### config.mk
export PLATFORM = ihp-sg13g2
export DESIGN_NAME = connect4_turn_sequencer
export DESIGN_NICKNAME = d
export VERILOG_FILES = /design/src/rtl/connect4_turn_sequencer.sv
export SDC_FILE = /design/constraint.sdc
export NUM_CORES = 1
export LEC_CHECK = 0
export ABC_AREA = 1
export BUFFER_PORTS_ARGS = -buffer_cell sg13g2_buf_2
export CAP_MARGIN = 20
export CORE_MARGIN = 20
export CORE_UTILIZATION = 30
export CTS_CLUSTER_DIAMETER = 200
export DETAILED_ROUTE_END_ITERATION = 10
export PLACE_DENSITY = 0.58
export SYNTH_ARGS = -nofsm -noshare
export SYNTH_HDL_FRONTEND = slang
export SYNTH_SLANG_ARGS = --single-unit
### constraint.sdc
create_clock -name clk -period 3.6 [get_ports clk]
set_clock_uncertainty 0.2 [all_clocks]
set_input_delay 0.18 -clock clk [delete_from_list [all_inputs] [get_ports clk]]
set_output_delay 0.18 -clock clk [all_outputs]
set_load 0.05 [all_outputs]
### src/rtl/connect4_turn_sequencer.sv
// Connect-4 turn controller: player move selection, validation, board write,
// win/draw resolution, turn timer control and automatic moves on timeout.
module connect4_turn_sequencer #(
  parameter int unsigned NUM_COLS  = 7,
  parameter int unsigned NUM_ROWS  = 6,
  parameter int unsigned CHECK_LAT = 2
) (
  input  logic                clk,
  input  logic                reset,
  input  logic                start,
  input  logic [2:0]          p1_col,
  input  logic                p1_valid,
  input  logic [2:0]          p2_col,
  input  logic                p2_valid,
  input  logic                timeout,
  input  logic [NUM_COLS-1:0] col_full,
  input  logic                win,
  output logic                write_en,
  output logic [2:0]          write_col,
  output logic [1:0]          write_player,
  output logic                timer_enable,
  output logic                timer_clear,
  output logic [1:0]          current_player,
  output logic [5:0]          move_count,
  output logic                reject,
  output logic                game_over,
  output logic                draw,
  output logic [1:0]          winner,
  output logic [2:0]          state
);

  localparam int unsigned LW        = (CHECK_LAT > 1) ? $clog2(CHECK_LAT) : 1;
  localparam logic [LW-1:0] LAT_LAST = LW'(CHECK_LAT - 1);
  localparam logic [2:0]    LAST_COL = 3'(NUM_COLS - 1);
  localparam logic [5:0]    MAX_MOVES = 6'(NUM_ROWS * NUM_COLS);
  localparam logic [1:0]    P1 = 2'b01;
  localparam logic [1:0]    P2 = 2'b10;

  typedef enum logic [2:0] {
    S_IDLE   = 3'd0,
    S_WAIT   = 3'd1,
    S_AUTO   = 3'd2,
    S_WRITE  = 3'd3,
    S_CHECK  = 3'd4,
    S_SWITCH = 3'd5,
    S_DONE   = 3'd6
  } state_t;

  state_t        r_state;
  logic          r_p1_q, r_p2_q, r_start_q;
  logic [2:0]    r_col, r_scan;
  logic [LW-1:0] r_lat;
  logic [1:0]    r_player, r_winner;
  logic [5:0]    r_count;
  logic          r_over, r_draw, r_we, r_reject, r_ten, r_tclr;

  logic       w_p1_rise, w_p2_rise, w_req, w_col_ok, w_start_go;
  logic [2:0] w_req_col, w_scan_next;

  assign w_p1_rise  = p1_valid & ~r_p1_q;
  assign w_p2_rise  = p2_valid & ~r_p2_q;
  // Only the active player's edge counts; the other source is ignored outright.
  assign w_req      = (r_player == P1) ? w_p1_rise : w_p2_rise;
  assign w_req_col  = (r_player == P1) ? p1_col : p2_col;
  assign w_col_ok   = (w_req_col <= LAST_COL) && !col_full[w_req_col];
  assign w_start_go = (r_state == S_IDLE) ? start : (start & ~r_start_q);
  assign w_scan_next = (r_scan == LAST_COL) ? 3'd0 : r_scan + 3'd1;

  always_ff @(posedge clk or posedge reset) begin
    if (reset) begin
      r_state   <= S_IDLE;
      r_p1_q    <= 1'b0;
      r_p2_q    <= 1'b0;
      r_start_q <= 1'b0;
      r_col     <= '0;
      r_scan    <= '0;
      r_lat     <= '0;
      r_player  <= P1;
      r_winner  <= '0;
      r_count   <= '0;
      r_over    <= 1'b0;
      r_draw    <= 1'b0;
      r_we      <= 1'b0;
      r_reject  <= 1'b0;
      r_ten     <= 1'b0;
      r_tclr    <= 1'b1;
    end else begin
      r_p1_q    <= p1_valid;
      r_p2_q    <= p2_valid;
      r_start_q <= start;
      r_we      <= 1'b0;
      r_reject  <= 1'b0;
      r_tclr    <= 1'b0;
      case (r_state)
        S_IDLE, S_DONE: begin
          r_ten <= 1'b0;
          if (w_start_go) begin
            r_count  <= '0;
            r_winner <= '0;
            r_over   <= 1'b0;
            r_draw   <= 1'b0;
            r_player <= P1;
            r_tclr   <= 1'b1;
            r_ten    <= 1'b1;
            r_state  <= S_WAIT;
          end
        end
        S_WAIT: begin
          if (w_req) begin
            if (w_col_ok) begin
              r_col   <= w_req_col;
              r_we    <= 1'b1;
              r_ten   <= 1'b0;
              r_state <= S_WRITE;
            end else begin
              r_reject <= 1'b1;
            end
          end else if (timeout) begin
            r_ten   <= 1'b0;
            r_state <= S_AUTO;
          end
        end
        S_AUTO: begin
          if (!col_full[r_scan]) begin
            r_col   <= r_scan;
            r_we    <= 1'b1;
            r_state <= S_WRITE;
          end else begin
            r_scan <= w_scan_next;
          end
        end
        S_WRITE: begin
          if (r_count != MAX_MOVES) r_count <= r_count + 6'd1;
          r_scan  <= (r_col == LAST_COL) ? 3'd0 : r_col + 3'd1;
          r_lat   <= '0;
          r_state <= S_CHECK;
        end
        S_CHECK: begin
          if (r_lat == LAT_LAST) begin
            if (win) begin
              r_winner <= r_player;
              r_over   <= 1'b1;
              r_state  <= S_DONE;
            end else if (r_count == MAX_MOVES) begin
              r_draw  <= 1'b1;
              r_over  <= 1'b1;
              r_state <= S_DONE;
            end else begin
              r_state <= S_SWITCH;
            end
          end else begin
            r_lat <= r_lat + 1'b1;
          end
        end
        S_SWITCH: begin
          r_player <= (r_player == P1) ? P2 : P1;
          r_tclr   <= 1'b1;
          r_ten    <= 1'b1;
          r_state  <= S_WAIT;
        end
        default: r_state <= S_IDLE;
      endcase
    end
  end

  assign write_en       = r_we;
  assign write_col      = r_col;
  assign write_player   = r_player;
  assign timer_enable   = r_ten;
  assign timer_clear    = r_tclr;
  assign current_player = r_player;
  assign move_count     = r_count;
  assign reject         = r_reject;
  assign game_over      = r_over;
  assign draw           = r_draw;
  assign winner         = r_winner;
  assign state          = r_state;

endmodule

### ihp-sg13g2_excerpts/config.mk
# Excerpt of ihp-sg13g2/config.mk
# The design's config.mk overrides what is set with ?=.
export DONT_USE_CELLS += \
sg13g2_lgcp_1 \
sg13g2_sighold \
sg13g2_slgcp_1 \
sg13g2_dfrbp_2
export MIN_ROUTING_LAYER    ?= Metal2
export MAX_ROUTING_LAYER    ?= Metal5
### ihp-sg13g2_excerpts/tech.lef
# Excerpt of ihp-sg13g2/lef/sg13g2_tech.lef
LAYER Metal2
  TYPE ROUTING ;
  DIRECTION VERTICAL ;
  PITCH 0.48 ;
  WIDTH 0.20 ;
END Metal2
LAYER Metal3
  TYPE ROUTING ;
  DIRECTION HORIZONTAL ;
  PITCH 0.42 ;
  WIDTH 0.20 ;
END Metal3
LAYER Metal4
  TYPE ROUTING ;
  DIRECTION VERTICAL ;
  PITCH 0.48 ;
  WIDTH 0.20 ;
END Metal4
LAYER Metal5
  TYPE ROUTING ;
  DIRECTION HORIZONTAL ;
  PITCH 0.42 ;
  WIDTH 0.20 ;
END Metal5
# Excerpt of ihp-sg13g2/lef/sg13g2_stdcell.lef
SITE CoreSite
  CLASS CORE ;
  SIZE 0.48 BY 3.78 ;
END CoreSite
### ihp-sg13g2_excerpts/setRC.tcl
# Excerpt of ihp-sg13g2/setRC.tcl
# Resistance in kohm and capacitance in pF, per um of wire. Final timing uses extracted values instead.
set_layer_rc -layer Metal2 -resistance 2.53519E-03 -capacitance 1.69121E-04
set_layer_rc -layer Metal3 -resistance 1.54329E-03 -capacitance 1.82832E-04
set_layer_rc -layer Metal4 -resistance 6.31424E-04 -capacitance 1.66454E-04
set_layer_rc -layer Metal5 -resistance 6.84051E-04 -capacitance 8.57431E-05
set_wire_rc -signal -resistance 2.07259E-03 -capacitance 1.73072E-04
set_wire_rc -clock -resistance 2.48603E-03 -capacitance 1.44812E-04
### ihp-sg13g2_excerpts/cells.lib
/* An excerpt, not the whole library; the values are those that the flow read. Cells: for some kinds
   of gate, the type with the most instances after synthesis of run 1. Some cells of the worst setup
   path after layout of run 1 are included. Delay tables are given for some arcs of that path, cut
   to the rows and columns near its slews and loads. Other cells, attributes and tables are omitted.
   */
/* ihp-sg13g2/lib/sg13g2_stdcell_typ_1p20V_25C.lib */
library (sg13g2_stdcell_typ_1p20V_25C) {
  delay_model : table_lookup;
  capacitive_load_unit (1,pf);
  leakage_power_unit : "1pW";
  time_unit : "1ns";
  voltage_unit : "1V";
  nom_temperature : 25;
  nom_voltage : 1.2;
  operating_conditions (sg13g2_stdcell_typ_1p20V_25C) {
    process : 1;
    temperature : 25;
    voltage : 1.2;
  }
  lu_table_template (TIMING_DELAY_7x7ds1) {
    variable_1 : input_net_transition;
    variable_2 : total_output_net_capacitance;
  }
  cell (sg13g2_and2_1) {
    area : 9.072;
    pin (X) {
      direction : "output";
      function : "(A*B)";
      max_capacitance : 0.3;
      timing () {
        related_pin : "B";
        timing_sense : positive_unate;
        timing_type : combinational;
        cell_fall (TIMING_DELAY_7x7ds1) {
          index_1 ("0.0966, 0.174");
          index_2 ("0.001, 0.0234");
          values ( \
            "0.0973659, 0.155017", \
            "0.120862, 0.179861" \
          );
        }
      }
    }
    pin (A) {
      direction : "input";
      capacitance : 0.00254256;
    }
    pin (B) {
      direction : "input";
      capacitance : 0.00253612;
    }
  }
  cell (sg13g2_dfrbpq_1) {
    area : 48.9888;
    cell_leakage_power : 510.516;
    pin (Q) {
      direction : "output";
      function : "IQ";
      max_capacitance : 0.3;
      timing () {
        related_pin : "CLK";
        timing_sense : non_unate;
        timing_type : rising_edge;
        cell_rise (TIMING_DELAY_7x7ds1) {
          index_1 ("0.0186, 0.0966");
          index_2 ("0.0234, 0.039");
          values ( \
            "0.221556, 0.264872", \
            "0.259702, 0.303134" \
          );
        }
      }
    }
    pin (CLK) {
      direction : "input";
      capacitance : 0.00276968;
    }
    pin (D) {
      direction : "input";
      capacitance : 0.00141962;
    }
    pin (RESET_B) {
      direction : "input";
      capacitance : 0.00508666;
    }
    ff (IQ,IQN) {
      clear : "RESET_B'";
      clocked_on : "CLK";
      next_state : "D";
    }
  }
  cell (sg13g2_inv_1) {
    area : 5.4432;
    cell_leakage_power : 63.0032;
    pin (Y) {
      direction : "output";
      function : "!(A)";
      max_capacitance : 0.3;
    }
    pin (A) {
      direction : "input";
      capacitance : 0.00286745;
    }
  }
  cell (sg13g2_nand2_1) {
    area : 7.2576;
    cell_leakage_power : 81.2456;
    pin (Y) {
      direction : "output";
      function : "!(A*B)";
      max_capacitance : 0.3;
      timing () {
        related_pin : "A";
        timing_sense : negative_unate;
        timing_type : combinational;
        cell_rise (TIMING_DELAY_7x7ds1) {
          index_1 ("0.0186, 0.0966");
          index_2 ("0.001, 0.0234");
          values ( \
            "0.022718, 0.0868603", \
            "0.0437056, 0.129513" \
          );
        }
      }
    }
    pin (A) {
      direction : "input";
      capacitance : 0.00288593;
    }
    pin (B) {
      direction : "input";
      capacitance : 0.00297812;
    }
  }
  cell (sg13g2_nor2_1) {
    area : 7.2576;
    cell_leakage_power : 82.9235;
    pin (Y) {
      direction : "output";
      function : "!(A+B)";
      max_capacitance : 0.3;
    }
    pin (A) {
      direction : "input";
      capacitance : 0.00304068;
    }
    pin (B) {
      direction : "input";
      capacitance : 0.00291906;
    }
  }
  cell (sg13g2_nor3_1) {
    area : 9.072;
    pin (Y) {
      direction : "output";
      function : "!(A+B+C)";
      max_capacitance : 0.3;
      timing () {
        related_pin : "C";
        timing_sense : negative_unate;
        timing_type : combinational;
        cell_rise (TIMING_DELAY_7x7ds1) {
          index_1 ("0.0186, 0.0966");
          index_2 ("0.0234, 0.039");
          values ( \
            "0.255903, 0.392517", \
            "0.28532, 0.42247" \
          );
        }
      }
    }
    pin (A) {
      direction : "input";
      capacitance : 0.00301098;
    }
    pin (B) {
      direction : "input";
      capacitance : 0.00302226;
    }
    pin (C) {
      direction : "input";
      capacitance : 0.00289876;
    }
  }
}
==> Word level (Yosys, flattened, before mapping) <==
Index checks and enable logic that the tools add are counted.
{ "word_totals": {"wordCells": 130, "out_inout_bits": 24, "input_bits": 20, "regBits": 29} }
{ "classes": {"eq_ne": 24, "addsub": 4, "n_bitwise": 6, "n_mux": 57, "reduce_logical": 20, "order_cmp": 3} }
{ "op_table": {"columns": ["operator", "n"], "rows": [
  ["$mux 3", 13],
  ["$mux 1", 21],
  ["$ne 2x2->1 const B", 10],
  ["$pmux 3 s6", 1],
  ["$eq 3x3->1 const B", 5],
  ["$mux 2", 7],
  ["$mux 6", 2],
  ["$pmux 3 s2", 2],
  ["$pmux 6 s2", 1],
  ["$reduce_and 4->1", 3],
  ["$reduce_bool 2->1", 6],
  ["$pmux 1 s2", 5],
  ["$reduce_and 5->1", 2],
  ["$ne 3x3->1 const B", 3],
  ["$lt 3x4->1 const B", 2],
  ["$pmux 2 s2", 2],
  ["$add 3x1->3 const B", 2],
  ["$add 6x1->6 const B", 1],
  ["$bmux 1 s3", 2],
  ["$eq 3x2->1 const B", 2],
  ["$eq 6x6->1 const B", 1],
  ["$ne 6x6->1 const B", 1],
  ["$reduce_and 3->1", 2],
  ["$reduce_and 2->1", 2],
  ["12 further kinds", 16]
]} }

==> Logic depth before layout (Yosys ltp) <==
Gate-level depths: netlist of run 1.
{ "logic_depth": {"word_depth": 9, "mapped_depth": 12, "depth_no_buf": 12} }

==> Worst setup path after synthesis of run 1 <==
Ideal clock, no wire load.
{ "synth_path": {"kind": "register -> register", "start": "reg r_player[1] (netlist: current_player[1])", "end": "reg r_state[1] (netlist: state[1])", "period_less_slack_ps": 1493, "path_buffers": 0, "setup_time_ps": 120, "stages_incl_launch_ff": 12, "path_slack_ps": 2107, "arrival_ps": 1173, "t_required_ps": 3280, "cell_sequence": "dfrbpq_1 -> nor2_2 -> nand2b_2 -> nand2_2 -> nand2_2 -> nand3_1 -> nand2_2 -> a21oi_2 -> nand3_1 -> nand3_1 -> nand2_1 -> nand2_1"} }
{ "synth_via": {"elab_chain_cells": 8, "elab_cells_between_ends": 13, "classes_between": "order compare (1); eq/ne (3); mux (6); reduce/logical (3)"} }
{ "synth_rtl": {"columns": ["item", "line_no", "source"], "rows": [
  ["from (decl)", "53", "logic [1:0] r_player, r_winner;"],
  ["from (signal assigned)", "156", "r_player <= (r_player == P1) ? P2 : P1;"],
  ["$eq 2x1->1 *", "63, 64", null],
  ["$mux 3", "64", "assign w_req_col = (r_player == P1) ? p1_col : p2_col;"],
  ["$bmux 1 s3", "65", "assign w_col_ok = (w_req_col <= LAST_COL) && !col_full[w_req_col];"],
  ["$mux 1 (implied by the code)", "65", null],
  ["$logic_not 1->1", "65", null],
  ["$logic_and 1x1->1", "65", null],
  ["$ne 3x3->1 (no source line)", null, null],
  ["$reduce_and 5->1 (no source line)", null, null],
  ["to (signal assigned)", "71", "r_state <= S_IDLE;"],
  ["to (signal assigned)", "105", "r_state <= S_WAIT;"],
  ["to (signal assigned)", "114", "r_state <= S_WRITE;"],
  ["to (decl)", "49", "state_t r_state;"]
]} }
Mark *: on every way between the ends. The rest lies on a longest branch, timed or not. The select of a mux whose other input is x is not followed.
A chain may end at the register's enable or synchronous reset.

==> Worst setup path after layout of run 1 <==
{ "layout_path": {"start": "reg r_state[2] (netlist: state[2])", "end": "reg r_state[2] (netlist: state[2])"} }
{ "layout_via": {"elab_chain_cells": 4, "elab_cells_between_ends": 16, "classes_between": "eq/ne (11); mux (2); reduce/logical (3)"} }
{ "layout_rtl": {"columns": ["item", "line_no"], "rows": [
  ["$eq 3x3->1 or $logic_not 3->1 (tied branches)", "94, 66"],
  ["$reduce_or 2->1 or $mux 1 (tied branches)", "94, 66"],
  ["$ne 2x2->1 (no source line)", null],
  ["$reduce_and 5->1 (no source line)", null]
]} }
Parallel ways exist; a longest one is shown, timed or not.

==> The excerpt's cells in the synthesized netlist of run 1 <==
{ "synth_cell_usage": {"columns": ["cell_type", "n", "total_area_um2"], "rows": [
  ["inv_1", 34, 185.1],
  ["dfrbpq_1", 29, 1420.7],
  ["nand2_1", 27, 196.0],
  ["nor2_1", 22, 159.7],
  ["nor3_1", 4, 36.3],
  ["and2_1", 1, 9.1],
  ["other types (22)", 97, 974.2],
  ["total", 214, 2980.9]
]} }

==> Worst setup path after layout of run 1, arc by arc <==
Extracted parasitics: loads include the wires, and delays are computed at the effective capacitance, not at the whole load.
{ "layout_launch": {"kind": "register -> register", "launch_clock_arrival_ns": 0.2194} }
{ "layout_path_arcs": {"columns": ["cell_type", "arc", "edge_in_out", "input_wire_delay_ns", "in_slew_ns", "fanout", "load_pF", "cell_delay_ns"], "rows": [
  ["dfrbpq_1", "CLK to Q", "rise to rise", 0.0000, 0.0370, 6, 0.0335, 0.2583],
  ["inv_1", "A to Y", "rise to fall", 0.0003, 0.1410, 4, 0.0152, 0.1038],
  ["nor3_1", "C to Y", "fall to rise", 0.0001, 0.0786, 6, 0.0316, 0.3504],
  ["a22oi_1", "A2 to Y", "rise to fall", 0.0004, 0.4170, 3, 0.0149, 0.2336],
  ["and2_1", "B to X", "fall to fall", 0.0002, 0.1565, 4, 0.0143, 0.1504],
  ["nand3_1", "C to Y", "fall to rise", 0.0001, 0.0563, 2, 0.0084, 0.0695],
  ["nand2_1", "A to Y", "rise to fall", 0.0001, 0.0771, 1, 0.0035, 0.0592],
  ["nand2_1", "A to Y", "fall to rise", 0.0000, 0.0455, 1, 0.0041, 0.0398]
]} }
{ "layout_path_end": {"arrival_ns": 1.4854, "t_required_ns": 3.5014, "path_slack_ns": 2.0160} }

==> out/metrics.yaml, run 1 <==
worst_pin_slew_ns: 0.4170
metal3_usage_pct: 7.927
grt_pass1_wl_um: 9727
diodes: 0
tap_cells: 0
wl_metal2_um: 3131
drt_iter0_drc: 30
tns_ns: 0
synth_area_leaders: "dfrbpq_1 (48%), nand2_1 (6.6%), inv_1 (6.2%), nand3_1 (5.8%), o21ai_1 (5.8%)"
hold_depth: 4
first_global_vias: 1642
finalCritPeriodShare_pct: 44.00
area_growth_pct: 20.15
slew_viol_final: 0
fmax_mhz: 631.3
synth_nets: 234
num_io_pins: 44
pre_cts_slack_ns: 2.035
path_class: "reg -> reg"
dp.cells: 259
wl_metal3_um: 3040
min_period_ns: 1.584
drv_fanout: 0
start_util_pct: 31.75
grt_use_metal2_pct: 10.53
yosysUniqueCellTypes: 28
grt_max_degree: 9
slew_headroom_pct: 83.37
r2r_slack_ns: 2.02
reg2reg_depth: 7
nNetsFinal: 293
crit_path_top_delay_cell: "nor3_1"
finalHoldWorstSlack_ns: 0.09131
drive_above_1_share_pct: 25.18
cts_sinks: 29
timing.rr.start: "state[2]"
clk_path_buf_depth: 2
hold_buffers: 3
syn_inst: 214
crit_top_cell: "nand2_1"
antenna_found_initial: 0
wl_metal4_um: 41
vias: 1549
max_stage_delay_ns: 0.35
status: "completed"
cts_inserted_buffers: 9
antenna_left: 0
cp-start-kind: "flop"
crit_arrival_ns: 1.49
ir_worst_vdd_mv: 2.034
rsz0062_at_grt: "false"
design.die.area_sq_um: 19510
die_h_um: 139.7
clk_pin_slew_ns: 0.04
cap_violations: 0
post-route-drc-count: 0
synthesis.area_sq_um: 2981
hp-start: "win"
p_leak_nw: 375.5
coreArea_sq_um: 9390
yosysSeqAreaShare_pct: 47.66
avgRoutedWirePerCell_um: 22.68
firstDrtPassIters: 4
gr-usage-all-layers_pct: 4.540
crit_fanout: 6
worstSkewPairLatency_ns: 0.22
post-dp-hpwl_um: 5003
dieWidth_um: 139.7
portBuffers: 43
hold_path_class: "in -> reg"
tritoncts: "done"
ys.flop_type: "dfrbpq_1"
crit_chain: "inv_1 -> nor3_1 -> a22oi_1 -> and2_1 -> nand3_1 -> nand2_1 -> nand2_1"
cts-root-buf: "buf_4"
cts_setup_buffers: 0
post_cts_resized: 0
gp_congestion: 0.4949
final_cells: 274
placementRows: 25
worstSetupEndpointType: "flop"
finalSetupViolations: 0
metal4_usage_pct: 0
htreeDepth: 3
layout_setup_ws_ns: 2.016
ys_ff_latch: 29
min_to: "game_over"
required_ns: 3.50
powerDensity_nw_per_um2: 408.8
finalHoldViolCount: 0
overflow: 0
synth_top_area_cell: "dfrbpq_1"
syn_avg_cell_area_sq_um: 13.93
rr_endpoint: "state[2]"
vias_per_cell: 5.653
yosysWarnings: 1
synth_top_cell_area_share_pct: 47.66
power_w: 0.001464
grt-busiest-layer: "Metal2"
wl_um: 6213
flip-flops by register name, indices dropped and copies added (netlist names):
signal,count
winner,2
move_count,6
write_en,1
current_player,2
timer_enable,1
timer_clear,1
r_scan,3
r_start_q,1
write_col,3
state,3
game_over,1
r_p2_q,1
draw,1
r_lat,1
r_p1_q,1
reject,1
critical path: cells and delay by family (launching register included):
family | cells | cell delay, ns
AO/OA/AOI/OAI | 1 | 0.23
flip-flops | 1 | 0.26
AND/OR/NAND/NOR | 5 | 0.67
buffers and inverters | 1 | 0.10
cell type report:
type	count	area, sq um
fillers	619	5808
clock buffers	9	130.6
flip-flops and latches	29	1421
inverters	38	214.1
clock inverters	3	16.33
repair buffers	50	468.1
multi-input cells	145	1332
metrics by stage:
| step | area [sq um] | utilization (%) |
|---|---|---|
| 2_1_floorplan | 2981 | - |
| 3_3_place_gp | 3386 | 36.06 |
| 3_5_place_dp | 3386 | 36.06 |
| 4_1_cts | 3582 | 38.14 |
| 5_1_grt | 3582 | 38.14 |
| 6_report | 3582 | 38.14 |
report_power, final:
part	internal, W	switching (W)
sequential	0.000596	0.0000642
clock	0.0000936	0.0000787
combinational	0.000197	0.000434
total	0.000887	0.000577
layout by cell type, fill, tap and decap left out, drive strengths merged, types with 3 or more instances in the layout:
cell          n
nor2         24
a22oi         3
dfrbpq       29
inv          41
buf          56
a21oi        19
nand2        31
nand3        19
nand2b        9
nor3          5
o21ai        19
nand4         3
dlygate4sd3   3
Yosys cell counts (2+ instances only):
| cell type | number |
|---|---|
| inv_2 | 4 |
| inv_1 | 34 |
| a21o_1 | 2 |
| a22oi_1 | 3 |
| a21oi_1 | 16 |
| nor3_1 | 4 |
| nor2_2 | 2 |
| buf_1 | 2 |
| nand2b_1 | 7 |
| nor2b_1 | 2 |
| nor2_1 | 22 |
| nand4_1 | 3 |
| nand3_1 | 19 |
| nand2b_2 | 2 |
| o21ai_1 | 19 |
| nand2_2 | 4 |
| dfrbpq_1 | 29 |
| nand2_1 | 27 |
| nand3b_1 | 2 |
| a21oi_2 | 3 |
how the worst max path moves through the flow:
stage / slack [ns] / startpoint / to
finish: 2.02 / state[2] / state[2]
CTS: 2.02 / current_player[1] / state[2]
floorplan: 2.11 / current_player[1] / state[1]
global placement: 2.04 / current_player[1] / state[2]
global route: 1.86 / current_player[1] / state[2]
detailed placement: 2.04 / current_player[1] / state[2]
logic make-up after synthesis:
kind of cell,share of synthesized area (%)
AOI/OAI and AO/OA,14.54
xor gates and xnor gates,0.4869
and+or+nand+nor,29.03
muxes,0.6087
DFF,47.66
buffers and inverters,7.669
layer usage:
metal   vias to the layer above  part of all wire (%)
Metal1                      846                     -
Metal2                      693                    50
Metal3                       10                    49
Metal4                        0                  0.66
Metal5                        -                     0
Note: power is estimated with default switching activity, not from simulation.
==> run 2: changes to the inputs <==
--- a/config.mk
+++ b/config.mk
@@ -12,7 +12,7 @@
 export CORE_UTILIZATION = 30
 export CTS_CLUSTER_DIAMETER = 200
 export DETAILED_ROUTE_END_ITERATION = 10
-export PLACE_DENSITY = 0.58
+export PLACE_DENSITY = 0.59
 export SYNTH_ARGS = -nofsm -noshare
 export SYNTH_HDL_FRONTEND = slang
 export SYNTH_SLANG_ARGS = --single-unit
==> constraint.sdc (replaced) <==
create_clock -name clk -period 1.3 [get_ports clk]
set_clock_uncertainty 0.2 [all_clocks]
set_input_delay 0.065 -clock clk [delete_from_list [all_inputs] [get_ports clk]]
set_output_delay 0.065 -clock clk [all_outputs]
set_load 0.05 [all_outputs]
==> run 2 against run 1 <==
The run now ends with negative setup slack unresolved. Critical endpoint is now write_col[2]. Power rose to 3.3 times the previous value. Sequential power rose to 2.8 times the previous value. Hold slack got worse by 0.066 ns. Global-route usage rose by 0.49 points. Non-clock buffer count rose by 80. Clock power rose to 2.9 times the previous value. Final cell count rose by 30%. Flip-flop and latch count did not move. Sequential share of layout area fell by 7.2 points. First-iteration DRC count rose to 3.2 times the previous value. Via count rose by 18%. Worst setup slack got worse by 2.2 ns.
==> out/metrics.yaml, run 2 (same netlist as run 1, synthesis figures left out) <==
tap_cells: 0  # unchanged
clk_pin_slew_ns: 0.04  # about the same
seq_area_sq_um: 1441  # was 1421 sq um
reg2reg_depth: 10  # was 7
fmax_mhz: 667.7  # was 631.3 MHz
grt_max_degree: 9  # unchanged
die_h_um: 139.7  # unchanged
largest_reg_flops: 6  # unchanged
worst_pin_slew_ns: 0.2669  # was 0.4170 ns
dieWidth_um: 139.7  # unchanged
final_cells: 356  # was 274
rsz0062_at_grt: "true"  # was false
worstSkewPairLatency_ns: 0.22  # about the same
path_class: "reg -> reg"  # unchanged
post-dp-hpwl_um: 5419  # was 5003 um
cts_sinks: 29  # unchanged
required_ns: 1.20  # was 3.50 ns
antenna_left: 0  # unchanged
rr_endpoint: "write_col[2]"  # was state[2]
min_to: "state[2]"  # was game_over
firstDrtPassIters: 6  # was 4
cap_violations: 0  # unchanged
antenna_found_initial: 0  # unchanged
area_growth_pct: 49.00  # was 20.15%
slew_headroom_pct: 89.36  # was 83.37%
post-route-drc-count: 0  # unchanged
diodes: 0  # unchanged
crit_arrival_ns: 1.40  # was 1.49 ns
wl_metal3_um: 3283  # was 3040 um
drive_above_1_share_pct: 37.64  # was 25.18%
violations: "negative setup slack"
cts_inserted_buffers: 9  # unchanged
avgRoutedWirePerCell_um: 20.63  # was 22.68 um
slew_viol_final: 0  # unchanged
p_leak_nw: 330.0  # was 375.5 nW
wl_metal2_um: 3996  # was 3131 um
multiInputGateArea_sq_um: 1471  # was 1332 sq um
drv_fanout: 0  # unchanged
timing.rr.start: "current_player[0]"  # was state[2]
finalHoldViolCount: 0  # unchanged
dp.cells: 305  # was 259
first_global_vias: 1854  # was 1,642
r2r_slack_ns: -0.20  # was 2.02 ns
vias_per_cell: 5.140  # was 5.653
finalCritPeriodShare_pct: 115.2  # was 44.00%
cts-root-buf: "buf_4"  # unchanged
overflow: 0  # unchanged
fillers: 593  # was 619
design.die.area_sq_um: 19510  # unchanged
worstSetupEndpointType: "flop"  # unchanged
final_common_cell: "buf_1"  # was buf_2
finalSetupViolations: 15  # was 0
min_period_ns: 1.498  # was 1.584 ns
tritoncts: "done"  # unchanged
hold_path_class: "in -> reg"  # unchanged
gr-usage-all-layers_pct: 5.032  # was 4.540%
fin_util_pct: 47.30  # was 38.14%
coreArea_sq_um: 9390  # unchanged
finalHoldWorstSlack_ns: 0.02495  # was 0.09131 ns
drt_iter0_drc: 95  # was 30
placementRows: 25  # unchanged
wl_metal4_um: 64  # was 41 um
crit_fanout: 7  # was 6
hold_depth: 4  # unchanged
htreeDepth: 3  # unchanged
cp-start-kind: "flop"  # unchanged
start_util_pct: 31.75  # unchanged
gp_congestion: 0.4881  # was 0.4949
vias: 1830  # was 1,549
status: "complete, but fails checks"  # was completed
grt_pass1_wl_um: 11020  # was 9727 um
clk_path_buf_depth: 2  # unchanged
final_cell_mix: "buf_1 (70), buf_2 (54), inv_1 (28)"  # was buf_2 (43), inv_1 (37), dfrbpq_1 (29)
portBuffers: 43  # unchanged
num_io_pins: 44  # unchanged
ir_worst_vdd_mv: 9.249  # was 2.034 mV
layout_setup_ws_ns: -0.1978  # was 2.016 ns
nNetsFinal: 373  # was 293
wl_um: 7344  # was 6213 um
hp-start: "timeout"  # was win
powerDensity_nw_per_um2: 1080  # was 408.8 nW/um^2
==> run 2: layer usage <==
layer   share of wire [%]  vias to the layer above  global-route usage (%)
Metal5                  0                        -                       0
Metal4               0.87                        0                       0
Metal3                 45                       13                   8.505
Metal2                 54                      806                   12.04
Metal1                  -                     1011                       -
==> run 2: worst max-delay path by stage <==
stage                      start           end  slack, ns  cells past startpoint
2_1_floorplan  current_player[1]      state[1]       -0.1                     11
3_3_place_gp   current_player[0]  write_col[2]      -0.12                     10
3_5_place_dp   current_player[0]  write_col[0]      -0.14                     10
4_1_cts        current_player[1]  write_col[2]      -0.16                     10
5_1_grt        current_player[1]  write_col[0]      -0.31                     10
6_report       current_player[0]  write_col[2]      -0.20                     10
==> run 2: cell type report <==
cell class / count / area share, %
timing repair buffer: 130 / 25.37
clock buffer: 11 / 3.268
multi-input combinational: 145 / 33.13
inverter: 38 / 5.433
clock inverter: 3 / 0.3676
sequential: 29 / 32.43
==> run 2: report_power, final <==
part / switching (W) / internal, W / total (W)
registers: 0.000158 / 0.00168 / 0.00183
clock network: 0.000219 / 0.000277 / 0.000496
logic: 0.00152 / 0.000952 / 0.00247
total: 0.00189 / 0.00290 / 0.00480
==> run 2: repair_timing <==
action | in CTS | in global routing
hold buffers | 5 | 0
resized for setup | 13 | 41
setup endpoints to repair | 13 | 25
endpoints found under the hold margin | 7 | 0
pin swaps | 18 | 27
setup buffers | 19 | 27
==> run 2: critical path, cell delays in order (launching register included) <==
cell      delay (ns)
dfrbpq_2        0.20
nor2_2          0.13
buf_2           0.12
nand2_2         0.04
o21ai_1         0.17
nor2_2          0.08
nor2_2          0.08
nand2_2         0.06
a21oi_2         0.14
buf_2           0.12
a21oi_2         0.05
==> run 2: through the flow <==
step           setup TNS [ns]  total power [W]  setup slack (ns)  cell area (sq um)
6_report               -1.401         0.004799           -0.1978               4442
5_1_grt                -3.361         0.005116           -0.3061               4442
4_1_cts               -0.9012         0.004547           -0.1571               4162
3_5_place_dp           -1.036         0.003880           -0.1380               3765
3_3_place_gp          -0.7684         0.003868           -0.1153               3765
2_1_floorplan         -0.5238         0.003138          -0.09856               3003
